$ cat src/rtl/fifo_frame_reader_if.sv
// Bundle of the FIFO read port, the FFT sink stream and the frame control
// strobes used by fifo_frame_reader. The master view is the reader itself;
// the slave view is whatever sits around it (FIFO, FFT core, sequencer).
interface fifo_frame_reader_if #(
  parameter int DATA_W  = 12,
  parameter int USEDW_W = 11
);
  logic               frame_req;
  logic [USEDW_W-1:0] fifo_rdusedw;
  logic               fifo_rdfull;
  logic               fifo_rdempty;
  logic [DATA_W-1:0]  fifo_q;
  logic               fifo_rdreq;
  logic               sink_ready;
  logic               sink_valid;
  logic               sink_sop;
  logic               sink_eop;
  logic [DATA_W-1:0]  sink_data;
  logic               busy;
  logic               frame_done;

  modport master (
    input  frame_req,
    input  fifo_rdusedw,
    input  fifo_rdfull,
    input  fifo_rdempty,
    input  fifo_q,
    output fifo_rdreq,
    input  sink_ready,
    output sink_valid,
    output sink_sop,
    output sink_eop,
    output sink_data,
    output busy,
    output frame_done
  );

  modport slave (
    output frame_req,
    output fifo_rdusedw,
    output fifo_rdfull,
    output fifo_rdempty,
    output fifo_q,
    input  fifo_rdreq,
    output sink_ready,
    input  sink_valid,
    input  sink_sop,
    input  sink_eop,
    input  sink_data,
    input  busy,
    input  frame_done
  );
endinterface

$ cat src/rtl/fifo_frame_reader.sv
// Read-side frame controller for the sample FIFO. Waits until one full frame
// is buffered, then drains exactly FRAME_LEN samples into the FFT sink as a
// single sop..eop stream. The FIFO has one cycle of read latency, so returned
// words land in a two-entry skid buffer whose head drives the sink outputs;
// this keeps one beat per cycle when the sink is ready and loses nothing when
// it stalls.
module fifo_frame_reader #(
  parameter int DATA_W    = 12,
  parameter int FRAME_LEN = 1024,
  parameter int USEDW_W   = 11,
  parameter int CNT_W     = 11
) (
  input  logic               clk,
  input  logic               rst_n,
  fifo_frame_reader_if.master bus
);

  typedef enum logic [1:0] {
    IDLE,
    WAIT_FILL,
    STREAM,
    DONE
  } state_t;

  localparam logic [CNT_W-1:0] LEN_CNT  = CNT_W'(FRAME_LEN);
  localparam logic [CNT_W-1:0] LAST_IDX = CNT_W'(FRAME_LEN - 1);

  state_t            state;
  logic [CNT_W-1:0]  rd_cnt;
  logic [CNT_W-1:0]  out_cnt;
  logic              rd_inflight;
  logic [DATA_W-1:0] buf1_data;
  logic              buf1_valid;

  logic              fill_ok;
  logic              accept;
  logic [1:0]        occupancy;
  logic              rd_issue;
  logic [CNT_W-1:0]  next_idx;

  // The rdfull term covers a usedw counter that wraps to zero at full depth.
  assign fill_ok = bus.fifo_rdfull || (32'(bus.fifo_rdusedw) >= 32'(FRAME_LEN));

  assign accept = bus.sink_valid && bus.sink_ready;

  // Entries that will still be held or arriving after this cycle's pop; a new
  // read is only allowed if the skid buffer is guaranteed a free slot for it.
  assign occupancy = 2'(bus.sink_valid) + 2'(buf1_valid) + 2'(rd_inflight) - 2'(accept);

  // The read strobe is decoded from registered state plus the live empty flag
  // so that a read is never issued against an empty FIFO.
  assign rd_issue = (state == STREAM) && (rd_cnt < LEN_CNT) &&
                    !bus.fifo_rdempty && (occupancy < 2'd2);

  assign bus.fifo_rdreq = rd_issue;

  // Frame index of the beat that will sit at the head next cycle.
  assign next_idx = accept ? out_cnt + CNT_W'(1) : out_cnt;

  // Frame sequencing, read/accept counters and the skid buffer in one place.
  always_ff @(posedge clk or negedge rst_n) begin
    if (!rst_n) begin
      state          <= IDLE;
      rd_cnt         <= '0;
      out_cnt        <= '0;
      rd_inflight    <= 1'b0;
      buf1_data      <= '0;
      buf1_valid     <= 1'b0;
      bus.sink_valid <= 1'b0;
      bus.sink_sop   <= 1'b0;
      bus.sink_eop   <= 1'b0;
      bus.sink_data  <= '0;
      bus.busy       <= 1'b0;
      bus.frame_done <= 1'b0;
    end else begin
      rd_inflight <= rd_issue;
      case (state)
        IDLE: begin
          bus.frame_done <= 1'b0;
          if (bus.frame_req) begin
            state    <= WAIT_FILL;
            bus.busy <= 1'b1;
            rd_cnt   <= '0;
            out_cnt  <= '0;
          end
        end

        WAIT_FILL: begin
          if (fill_ok) begin
            state <= STREAM;
          end
        end

        STREAM: begin
          if (rd_issue) begin
            rd_cnt <= rd_cnt + CNT_W'(1);
          end
          if (accept) begin
            out_cnt <= out_cnt + CNT_W'(1);
          end
          if (!bus.sink_valid || accept) begin
            if (buf1_valid) begin
              bus.sink_data  <= buf1_data;
              bus.sink_valid <= 1'b1;
              bus.sink_sop   <= (next_idx == '0);
              bus.sink_eop   <= (next_idx == LAST_IDX);
              buf1_valid     <= rd_inflight;
              if (rd_inflight) begin
                buf1_data <= bus.fifo_q;
              end
            end else if (rd_inflight) begin
              bus.sink_data  <= bus.fifo_q;
              bus.sink_valid <= 1'b1;
              bus.sink_sop   <= (next_idx == '0);
              bus.sink_eop   <= (next_idx == LAST_IDX);
            end else begin
              bus.sink_valid <= 1'b0;
              bus.sink_sop   <= 1'b0;
              bus.sink_eop   <= 1'b0;
            end
          end else if (rd_inflight) begin
            buf1_data  <= bus.fifo_q;
            buf1_valid <= 1'b1;
          end
          if (accept && bus.sink_eop) begin
            state          <= DONE;
            bus.frame_done <= 1'b1;
          end
        end

        DONE: begin
          bus.frame_done <= 1'b0;
          bus.busy       <= 1'b0;
          state          <= IDLE;
        end

        default: begin
          state <= IDLE;
        end
      endcase
    end
  end

endmodule

$ cat src/flat_wrapper.sv
// flat-port wrapper written by rule: the top's interface ports become plain ports
module fifo_frame_reader_flat 
#(
  parameter int DATA_W    = 12,
  parameter int FRAME_LEN = 1024,
  parameter int USEDW_W   = 11,
  parameter int CNT_W     = 11
)
  (clk, rst_n, bus_frame_req, bus_fifo_rdusedw, bus_fifo_rdfull, bus_fifo_rdempty, bus_fifo_q, bus_fifo_rdreq, bus_sink_ready, bus_sink_valid, bus_sink_sop, bus_sink_eop, bus_sink_data, bus_busy, bus_frame_done);
  fifo_frame_reader_if #(.DATA_W(DATA_W), .USEDW_W(USEDW_W)) bus_i ();
  input  logic clk;
  input  logic rst_n;
  input wire logic [$bits(bus_i.frame_req)-1:0] bus_frame_req;
  input wire logic [$bits(bus_i.fifo_rdusedw)-1:0] bus_fifo_rdusedw;
  input wire logic [$bits(bus_i.fifo_rdfull)-1:0] bus_fifo_rdfull;
  input wire logic [$bits(bus_i.fifo_rdempty)-1:0] bus_fifo_rdempty;
  input wire logic [$bits(bus_i.fifo_q)-1:0] bus_fifo_q;
  output wire logic [$bits(bus_i.fifo_rdreq)-1:0] bus_fifo_rdreq;
  input wire logic [$bits(bus_i.sink_ready)-1:0] bus_sink_ready;
  output wire logic [$bits(bus_i.sink_valid)-1:0] bus_sink_valid;
  output wire logic [$bits(bus_i.sink_sop)-1:0] bus_sink_sop;
  output wire logic [$bits(bus_i.sink_eop)-1:0] bus_sink_eop;
  output wire logic [$bits(bus_i.sink_data)-1:0] bus_sink_data;
  output wire logic [$bits(bus_i.busy)-1:0] bus_busy;
  output wire logic [$bits(bus_i.frame_done)-1:0] bus_frame_done;
  assign bus_i.frame_req = bus_frame_req;
  assign bus_i.fifo_rdusedw = bus_fifo_rdusedw;
  assign bus_i.fifo_rdfull = bus_fifo_rdfull;
  assign bus_i.fifo_rdempty = bus_fifo_rdempty;
  assign bus_i.fifo_q = bus_fifo_q;
  assign bus_fifo_rdreq = bus_i.fifo_rdreq;
  assign bus_i.sink_ready = bus_sink_ready;
  assign bus_sink_valid = bus_i.sink_valid;
  assign bus_sink_sop = bus_i.sink_sop;
  assign bus_sink_eop = bus_i.sink_eop;
  assign bus_sink_data = bus_i.sink_data;
  assign bus_busy = bus_i.busy;
  assign bus_frame_done = bus_i.frame_done;
  fifo_frame_reader #(.DATA_W(DATA_W), .FRAME_LEN(FRAME_LEN), .USEDW_W(USEDW_W), .CNT_W(CNT_W)) u_core (.clk(clk), .rst_n(rst_n), .bus(bus_i));
endmodule
$ cat config.mk
export PLATFORM = asap7
export DESIGN_NAME = fifo_frame_reader_flat
export DESIGN_NICKNAME = d
export VERILOG_FILES = /design/src/rtl/fifo_frame_reader_if.sv /design/src/rtl/fifo_frame_reader.sv /design/src/flat_wrapper.sv
export SDC_FILE = /design/constraint.sdc
export NUM_CORES = 1
export LEC_CHECK = 0
export BUFFER_PORTS_ARGS = -buffer_cell BUFx2_ASAP7_75t_R
export CORE_ASPECT_RATIO = 1.4
export CORE_UTILIZATION = 58
export CORNER = TC
export DETAILED_ROUTE_END_ITERATION = 16
export GPL_TIMING_DRIVEN = 0
export PLACE_DENSITY = 0.82
export SYNTH_ARGS = -nofsm -noshare
export SYNTH_HDL_FRONTEND = slang
export SYNTH_SLANG_ARGS = --single-unit
$ cat constraint.sdc
# times in ps, capacitances in fF
create_clock -name clk -period 360 [get_ports clk]
set_clock_uncertainty 10 [all_clocks]
set_input_delay 18 -clock clk [delete_from_list [all_inputs] [get_ports clk]]
set_output_delay 18 -clock clk [all_outputs]
set_load 2 [all_outputs]
* Yosys cells after proc, flatten, opt, wreduce, memory -nomap -nowiden
Index checks and enable logic that the tools add are counted.
Word-level totals: register bits after elaboration 55, memory bits (writable) 0, latch bits 0, memories 0, bits of input ports 29, memory bits (read-only) 0
Operators by class: magnitude comparators 3, reduce and logical (&&, ||, !) cells 26, muxes and demuxes 27, shift operators 0, divide/modulo/power cells 0, eq/ne operators 9, bitwise logic cells 0, $mul 0, $add $sub $neg 5
Operators by type and width (count):
- $mux W12 | 5
- $pmux W11 S2 | 2
- $mux W11 | 3
- $add A11 B1 Y11 const B | 2
- $reduce_and A2 Y1 | 6
- $eq A11 B10 Y1 const B | 1
- $ge A11 B11 Y1 const B | 1
- $logic_not A11 Y1 | 1
- $lt A11 B11 Y1 const B | 1
- $mux W1 | 11
- $reduce_bool A2 Y1 | 5
- $reduce_and A3 Y1 | 3
- $pmux W2 S4 | 1
- $mux W2 | 3
- $ne A2 B1 Y1 const B | 3
- $logic_and A1 B1 Y1 | 5
- $eq A2 B2 Y1 const B | 2
- $ne A2 B2 Y1 const B | 2
- $pmux W1 S2 | 2
- $add A1 B1 Y2 | 1
- $add A2 B1 Y2 | 1
- $eq A2 B1 Y1 const B | 1
- $logic_not A1 Y1 | 2
- $logic_not A2 Y1 | 1
- 4 further kinds | 5

* Longest topological paths before layout
Gate-level depths: netlist of the first run.
depth in word-level cells 7, gate-level depth with buffers 8, depth with buffers taken out 6

* Least setup slack after synthesis of the first run
Ideal clock, no wire load.
path kind flip-flop to flip-flop, start register u_core.state[1], end register u_core.buf1_data[10], clock period less this slack 309.1 ps, stages on the path, launching flop included 8, setup time 18.8 ps, data arrival time 280.3 ps, data required time 331.2 ps, path slack 50.9 ps, cell sequence DFFASRHQNx1 INVx1 NAND2x1 OR3x1 BUFx2 BUFx2 NAND2x1 OA21x2
Between the ends: cells in the longest elaborated chain, start to end 2
Ends and longest elaborated chain:
- from (decl) | RTL line fifo_frame_reader.sv:28 | state_t state;
- from (signal assigned) | RTL line fifo_frame_reader.sv:63 | state <= IDLE;
- from (signal assigned) | RTL line fifo_frame_reader.sv:81 | state <= WAIT_FILL;
- from (signal assigned) | RTL line fifo_frame_reader.sv:90 | state <= STREAM;
- $eq A2 B2 Y1 | RTL line fifo_frame_reader.sv:77 | case (state)
- $reduce_and A2 Y1 (no line)
- to (signal assigned) | RTL line fifo_frame_reader.sv:109 | buf1_data <= bus.fifo_q;
- to (signal assigned) | RTL line fifo_frame_reader.sv:122 | buf1_data <= bus.fifo_q;
- to (decl) | RTL line fifo_frame_reader.sv:32 | logic [DATA_W-1:0] buf1_data;
Every way passes these cells. A chain may end at the register's enable or synchronous reset.

* Worst setup path after layout of the first run
start register u_core.state[0], end register u_core.buf1_data[1]
Same word-level chain as after synthesis.

==> flow_summary.toml, run 1 <==
[logic_synthesis]
postSynthAreaPerCell_sq_um = 0.149
yosysTopAreaCellShare = 0.494
ys_seq_area_frac = 0.494
ys_types = 30
yosys_warnings = 1
synth.ff_latch_count = 55
yosysTopAreaCell = "DFFASRHQNx1"
synthFlopType = "DFFASRHQNx1"
synth_cells = 283
ys_top_cells_by_area = "DFFASRHQNx1 49%, NAND2x1 7.3%, OA21x2 5.8%, OA211x2 5.3%, OAI21x1 4.7%"
synth.cell_area_sq_um = 42.2
async_flop_share = 1.00

[detailed_routing]
vias = 3187
routed_wl_um = 786
vias_per_cell = 6.34
drc_errors = 0
drtIter0Drc = 128
first_pass_iters = 3
ant_nets = 0
wire_per_inst_um = 1.56

[layout]
synthToLayoutAreaGrowth_pct = 27.1
drive_gt1_frac = 0.385
n_antenna_cell = 0
final_cells = 503
nets = 457

[die]
die_w_um = 9.21
ioPinCount = 47
rows = 37
start_util = 0.588
die-area_sq_um = 111
fp.dieH_um = 12.1
core-area_sq_um = 71.7

[critical_path]
slowest_stage = "DFFASRHQNx1"
required_ps = 398
worstReg2RegEnd = "u_core.buf1_data[1]"
reg2reg_depth = 7
endpoint_kind = "register"
r2r_setup_slack_ps = 19
cp-startpoint = "u_core.state[0]"
r2r-start = "u_core.state[0]"
arrival_ps = 379
critPathLaunchType = "register"
slowest_delay_ps = 81
path_common_cell = "BUFx2"
crit_chain = "BUFx3, NAND2x1, OR3x1, BUFx2, BUFx2, OA21x2, BUFx2"
cp_max_fo = 10
worst-setup-path-type = "reg2reg"
endpoint = "u_core.buf1_data[1]"

[global_route]
grt_pass1_wl_um = 1360
grt_pass1_vias = 3016
track_usage = 0.0916
grt_max_degree = 56
grt_overflow = 0

[timing]
clock.fmax_mhz = 2930
relSlewSlack = 0.218
finalHoldViolCount = 5
rsz0062_at_grt = "false"
period_minus_slack_ps = 341
setup_tns_ps = 0
tightestPinTransition_ps = 250
setup_violations = 0
maxSlewViolCount = 0
whs_ps = -4.39
period_share = 0.948

[cts]
clkTransAtPathRegs_ps = 53
cts_resized = 0
clk_path_buf_depth = 2
cts_buffers = 5
htree_levels = 2
clock_sinks = 55
clk_latency_ps = 62
cts-root-buf = "BUFx2"
cts_tree = "done"

[worst_hold_path]
hold_class = "in2async"

[pwr]
p_leak_nw = 38.4
p_per_area_nw_per_um2 = 11800
peakVddDrop_uv = 3370

[place]
dp_hpwl_um = 551
gp_congestion = 0.550
placed_cells = 447
port_buffers = 36

[outcome]
status = "complete, but fails checks"
violations = "negative hold slack"

[run]
max_cap_viol_count = 0
[power breakdown]
group / internal, mW / switching (mW) / total [mW] / leakage, nW
combinational: 0.143 / 0.141 / 0.284 / 28.5
sequential: 0.219 / 0.0419 / 0.261 / 9.15
clock: 0.0269 / 0.0597 / 0.0867 / 0.810
[cell type report]
cell class                      instances  area, sq um
Tie cell                               55         2.41
Fill cell                             367         18.1
Tap cell                               74         2.16
Timing Repair Buffer                   84         6.18
Clock buffer                            6        0.539
Multi-Input combinational cell        181         18.6
Clock inverter                          2        0.190
Sequential cell                        55         20.8
Inverter                               32         1.40
Buffer                                 14         1.30
[critical path, delay by kind of cell, from the launching register on]
family | cells | cell delay (ps)
AOI/OAI and AO/OA | 1 | 30
buffers and inverters | 4 | 121
DFF | 1 | 81
and+or+nand+nor | 2 | 80
[layer usage]
metal | vias up | routed length (um) | global-route usage
M7 | - | 0 | 0
M6 | 0 | 0 | 0
M5 | 0 | 22 | 0.0273
M4 | 21 | 59 | 0.0192
M3 | 191 | 430 | 0.205
M2 | 1766 | 273 | 0.193
M1 | 1209 | - | -
[per-stage QoR]
| step | util | area (sq um) | worst slack [ps] | total power, mW |
|---|---|---|---|---|
| 2_1_floorplan | - | 44.6 | 50.9 | 0.469 |
| 3_3_place_gp | 0.688 | 49.3 | 21.0 | 0.521 |
| 3_5_place_dp | 0.688 | 49.3 | 21.6 | 0.525 |
| 4_1_cts | 0.743 | 53.3 | 6.62 | 0.625 |
| 5_1_grt | 0.747 | 53.6 | 10.8 | 0.656 |
| 6_report | 0.747 | 53.6 | 18.8 | 0.632 |
[cell families (layout without fill, tap and decap cells)]
family / count (synthesis) / after routing / synth area share
and+or+nand+nor: 81 / 81 / 0.177
other: 1 / 55 / 0.00104
xor gates and xnor gates: 3 / 3 / 0.0114
buffers and inverters: 46 / 138 / 0.0639
DFF: 55 / 55 / 0.494
AOI/OAI and AO/OA: 97 / 97 / 0.253
[state kept, by name (all words and copies together), names as in the netlist, 2 cells and up]
signal and cells:
u_core.bus.sink_data 12, u_core.rd_cnt 11, u_core.buf1_data 12, u_core.state 2, u_core.out_cnt 11
[synthesized netlist by cell type (3+ instances only)]
cell         instances
OA211x2             19
NAND2x1             35
OR5x1                3
AOI21x1             15
BUFx2                9
AO21x1              15
NOR2x1               4
OR2x2                6
INVx1               32
DFFASRHQNx1         55
BUFx6f               3
OAI21x1             17
OR3x1               17
OR4x1                6
AND2x2               4
OA21x2              24
[how the worst min path moves through the flow]
stage | from | endpoint | slack (ps) | depth (start not counted)
floorplan | rst_n | u_core.buf1_data[0] | -13 | 0
global placement | bus_fifo_q[6] | u_core.buf1_data[6] | 37 | 2
detailed placement | bus_fifo_q[3] | u_core.buf1_data[3] | 37 | 2
CTS | bus_frame_req | u_core.bus.busy | 0.03 | 4
global route | bus_fifo_rdempty | u_core.rd_inflight | 2 | 4
finish | rst_n | u_core.buf1_data[11] | -4 | 2
[cell usage in the layout (no fill, tap or decap), types with 6 or more instances in the layout]
master | synthesis | routed
OR3x1 | 17 | 17
OR4x1 | 6 | 6
BUFx2 | 9 | 94
OA21x2 | 24 | 24
NAND2x1 | 35 | 35
OAI21x1 | 17 | 17
TIEHIx1 | 1 | 55
OA211x2 | 19 | 19
OR2x2 | 6 | 6
DFFASRHQNx1 | 55 | 55
AOI21x1 | 15 | 15
AO21x1 | 15 | 15
INVx1 | 32 | 32
[timing repair]
item                                   in CTS  in global routing
setup buffers                               0                  4
endpoints found under the hold margin      84                  0
hold buffers                               44                  0
setup endpoints to repair                   0                  9
Note: power is estimated with default switching activity, not from simulation.
==> inputs of run 2 (changes only) <==
--- a/config.mk
+++ b/config.mk
@@ -7,6 +7,7 @@
 export LEC_CHECK = 0
 export BUFFER_PORTS_ARGS = -buffer_cell BUFx2_ASAP7_75t_R
 export CORE_ASPECT_RATIO = 1.4
+export CORE_MARGIN = 3
 export CORE_UTILIZATION = 58
 export CORNER = TC
 export DETAILED_ROUTE_END_ITERATION = 16
==> constraint.sdc (replaced) <==
# times in ps, capacitances in fF
create_clock -name clk -period 360 [get_ports clk]
set_clock_uncertainty 10 [all_clocks]
set_input_delay 36 -clock clk [delete_from_list [all_inputs] [get_ports clk]]
set_output_delay 36 -clock clk [all_outputs]
set_load 2 [all_outputs]
==> flow_summary.toml, run 2 (same netlist as run 1, synthesis figures left out) <==
[outcome]
status = "finished, final reports clean"

[place]
gp_congestion = 0.546
dp_hpwl_um = 613
port_buffers = 36
placed_cell_area_sq_um = 49.3

[timing]
setup_tns_ps = 0
finalHoldViolCount = 0
period_minus_slack_ps = 348
maxSlewViolCount = 0
rsz0062_at_grt = "false"
whs_ps = 3.10
tightestPinTransition_ps = 246
period_share = 0.966
clock.fmax_mhz = 2880
relSlewSlack = 0.230
setup_violations = 0

[cts]
htree_levels = 2
clock_sinks = 55
clk_latency_ps = 59
clkTransAtPathRegs_ps = 50
cts_buffers = 5
cts_tree = "done"
clk_path_buf_depth = 2
cts-root-buf = "BUFx2"

[detailed_routing]
ant_nets = 0
wire_per_inst_um = 1.73
vias_per_cell = 6.26
routedLengthm2_um = 316
vias = 3017
wl_m4_um = 78
routed_wl_um = 832
drtIter0Drc = 75
first_pass_iters = 3
dr_wl_m3_um = 411
drc_errors = 0

[pwr]
switching_share = 0.384
p_per_area_nw_per_um2 = 11800
p_comb_frac = 0.438
p_int_mw = 0.379
pwr-share-clk = 0.137
p_leak_nw = 37.0
switchingPower_mw = 0.237
seqPwrFrac = 0.425
peakVddDrop_uv = 3350

[layout]
drive_gt1_frac = 0.356
final_common_cell = "BUFx2"
design_area_sq_um = 52.2
nets = 438
synthToLayoutAreaGrowth_pct = 23.6
fill_cells = 371
top_regs = "u_core.buf1_data (12), u_core.bus.sink_data (12)"
layout_common_cells = "77 x BUFx2, 55 x DFFASRHQNx1, 55 x TIEHIx1"
n_antenna_cell = 0

[critical_path]
arrival_ps = 381
endpoint_kind = "register"
cp_max_fo = 10
required_ps = 393
slowest_stage = "DFFASRHQNx1"
cp-startpoint = "u_core.state[1]"
slowest_delay_ps = 84
critPathLaunchType = "register"
crit_chain = "INVx1, NAND2x1, OR3x1, BUFx2, BUFx2, NAND2x1, OA21x2"
worst-setup-path-type = "reg2reg"
r2r-start = "u_core.state[1]"

[global_route]
grt_overflow = 0
grt_pass1_vias = 2801
grt_max_degree = 56
grt_pass1_wl_um = 1350
track_usage = 0.0468

[die]
fp.dieH_um = 16.1
die_w_um = 13.2
die-area_sq_um = 213
rows = 36
start_util = 0.604
core-area_sq_um = 69.8
ioPinCount = 47

[worst_hold_path]
hold_class = "in2async"

[run]
max_cap_viol_count = 0
run 2: repair_timing:
action | 4_1_cts | 5_1_grt
hold buffers | 27 | 0
setup buffers | 0 | 2
resized for setup | 0 | 1
endpoints found under the setup margin | 0 | 8
endpoints found under the hold margin | 24 | 0
run 2: layer usage:
metal,share of wire,global-route usage,vias up
M3,0.49,0.0936,166
M6,0,0,0
M4,0.094,0.0189,20
M1,-,-,1171
M2,0.38,0.102,1660
M7,0,0,-
M5,0.030,0.0119,0
run 2: critical path: cells and delay by family (launching register included):
| kind | cells | cell delay [ps] |
|---|---|---|
| buffers and inverters | 3 | 105 |
| AND/OR/NAND/NOR | 3 | 103 |
| flip-flops | 1 | 84 |
| AO/OA/AOI/OAI | 1 | 24 |
run 2: per-stage QoR:
step / power (mW) / worst slack [ps] / utilization / std cells
3_5_place_dp: 0.529 / 17.3 / 0.706 / 445
6_report: 0.615 / 12.3 / 0.747 / 482
4_1_cts: 0.615 / 0.838 / 0.744 / 480
3_3_place_gp: 0.524 / 20.3 / 0.706 / 445
5_1_grt: 0.641 / 3.81 / 0.747 / 482
2_1_floorplan: 0.469 / 50.9 / - / 337
run 2: path summary, 6_finish.rpt:
kind	end	slack (ps)	depth (start not counted)
worst min register to register	u_core.bus.sink_data[2]	45	1
min in group clk	u_core.out_cnt[0]	11	4
worst min-delay path	u_core.buf1_data[7]	3	1
max in group asynchronous	u_core.out_cnt[6]	282	1
worst max register to register	u_core.buf1_data[6]	12	7
worst max-delay path	u_core.buf1_data[6]	12	7
run 2: power groups by stage:
stage	registers, mW	clock network [mW]	logic (mW)
6_report	0.262	0.0846	0.269
5_1_grt	0.265	0.0899	0.286
4_1_cts	0.263	0.0853	0.266
3_5_place_dp	0.269	0	0.260
3_3_place_gp	0.268	0	0.257
2_1_floorplan	0.263	0	0.205
run 2: final cells by class:
class	instances	area, sq um	share of cell area
tie	55	2.41	0.0461
sequential	55	20.8	0.400
clock inverter	1	0.102	0.00196
clock buffer	7	0.612	0.0117
multi-input combinational	181	18.6	0.357
inverter	32	1.40	0.0268
timing repair buffer	65	4.77	0.0914
tap	72	2.10	0.0403
buffer	14	1.31	0.0252
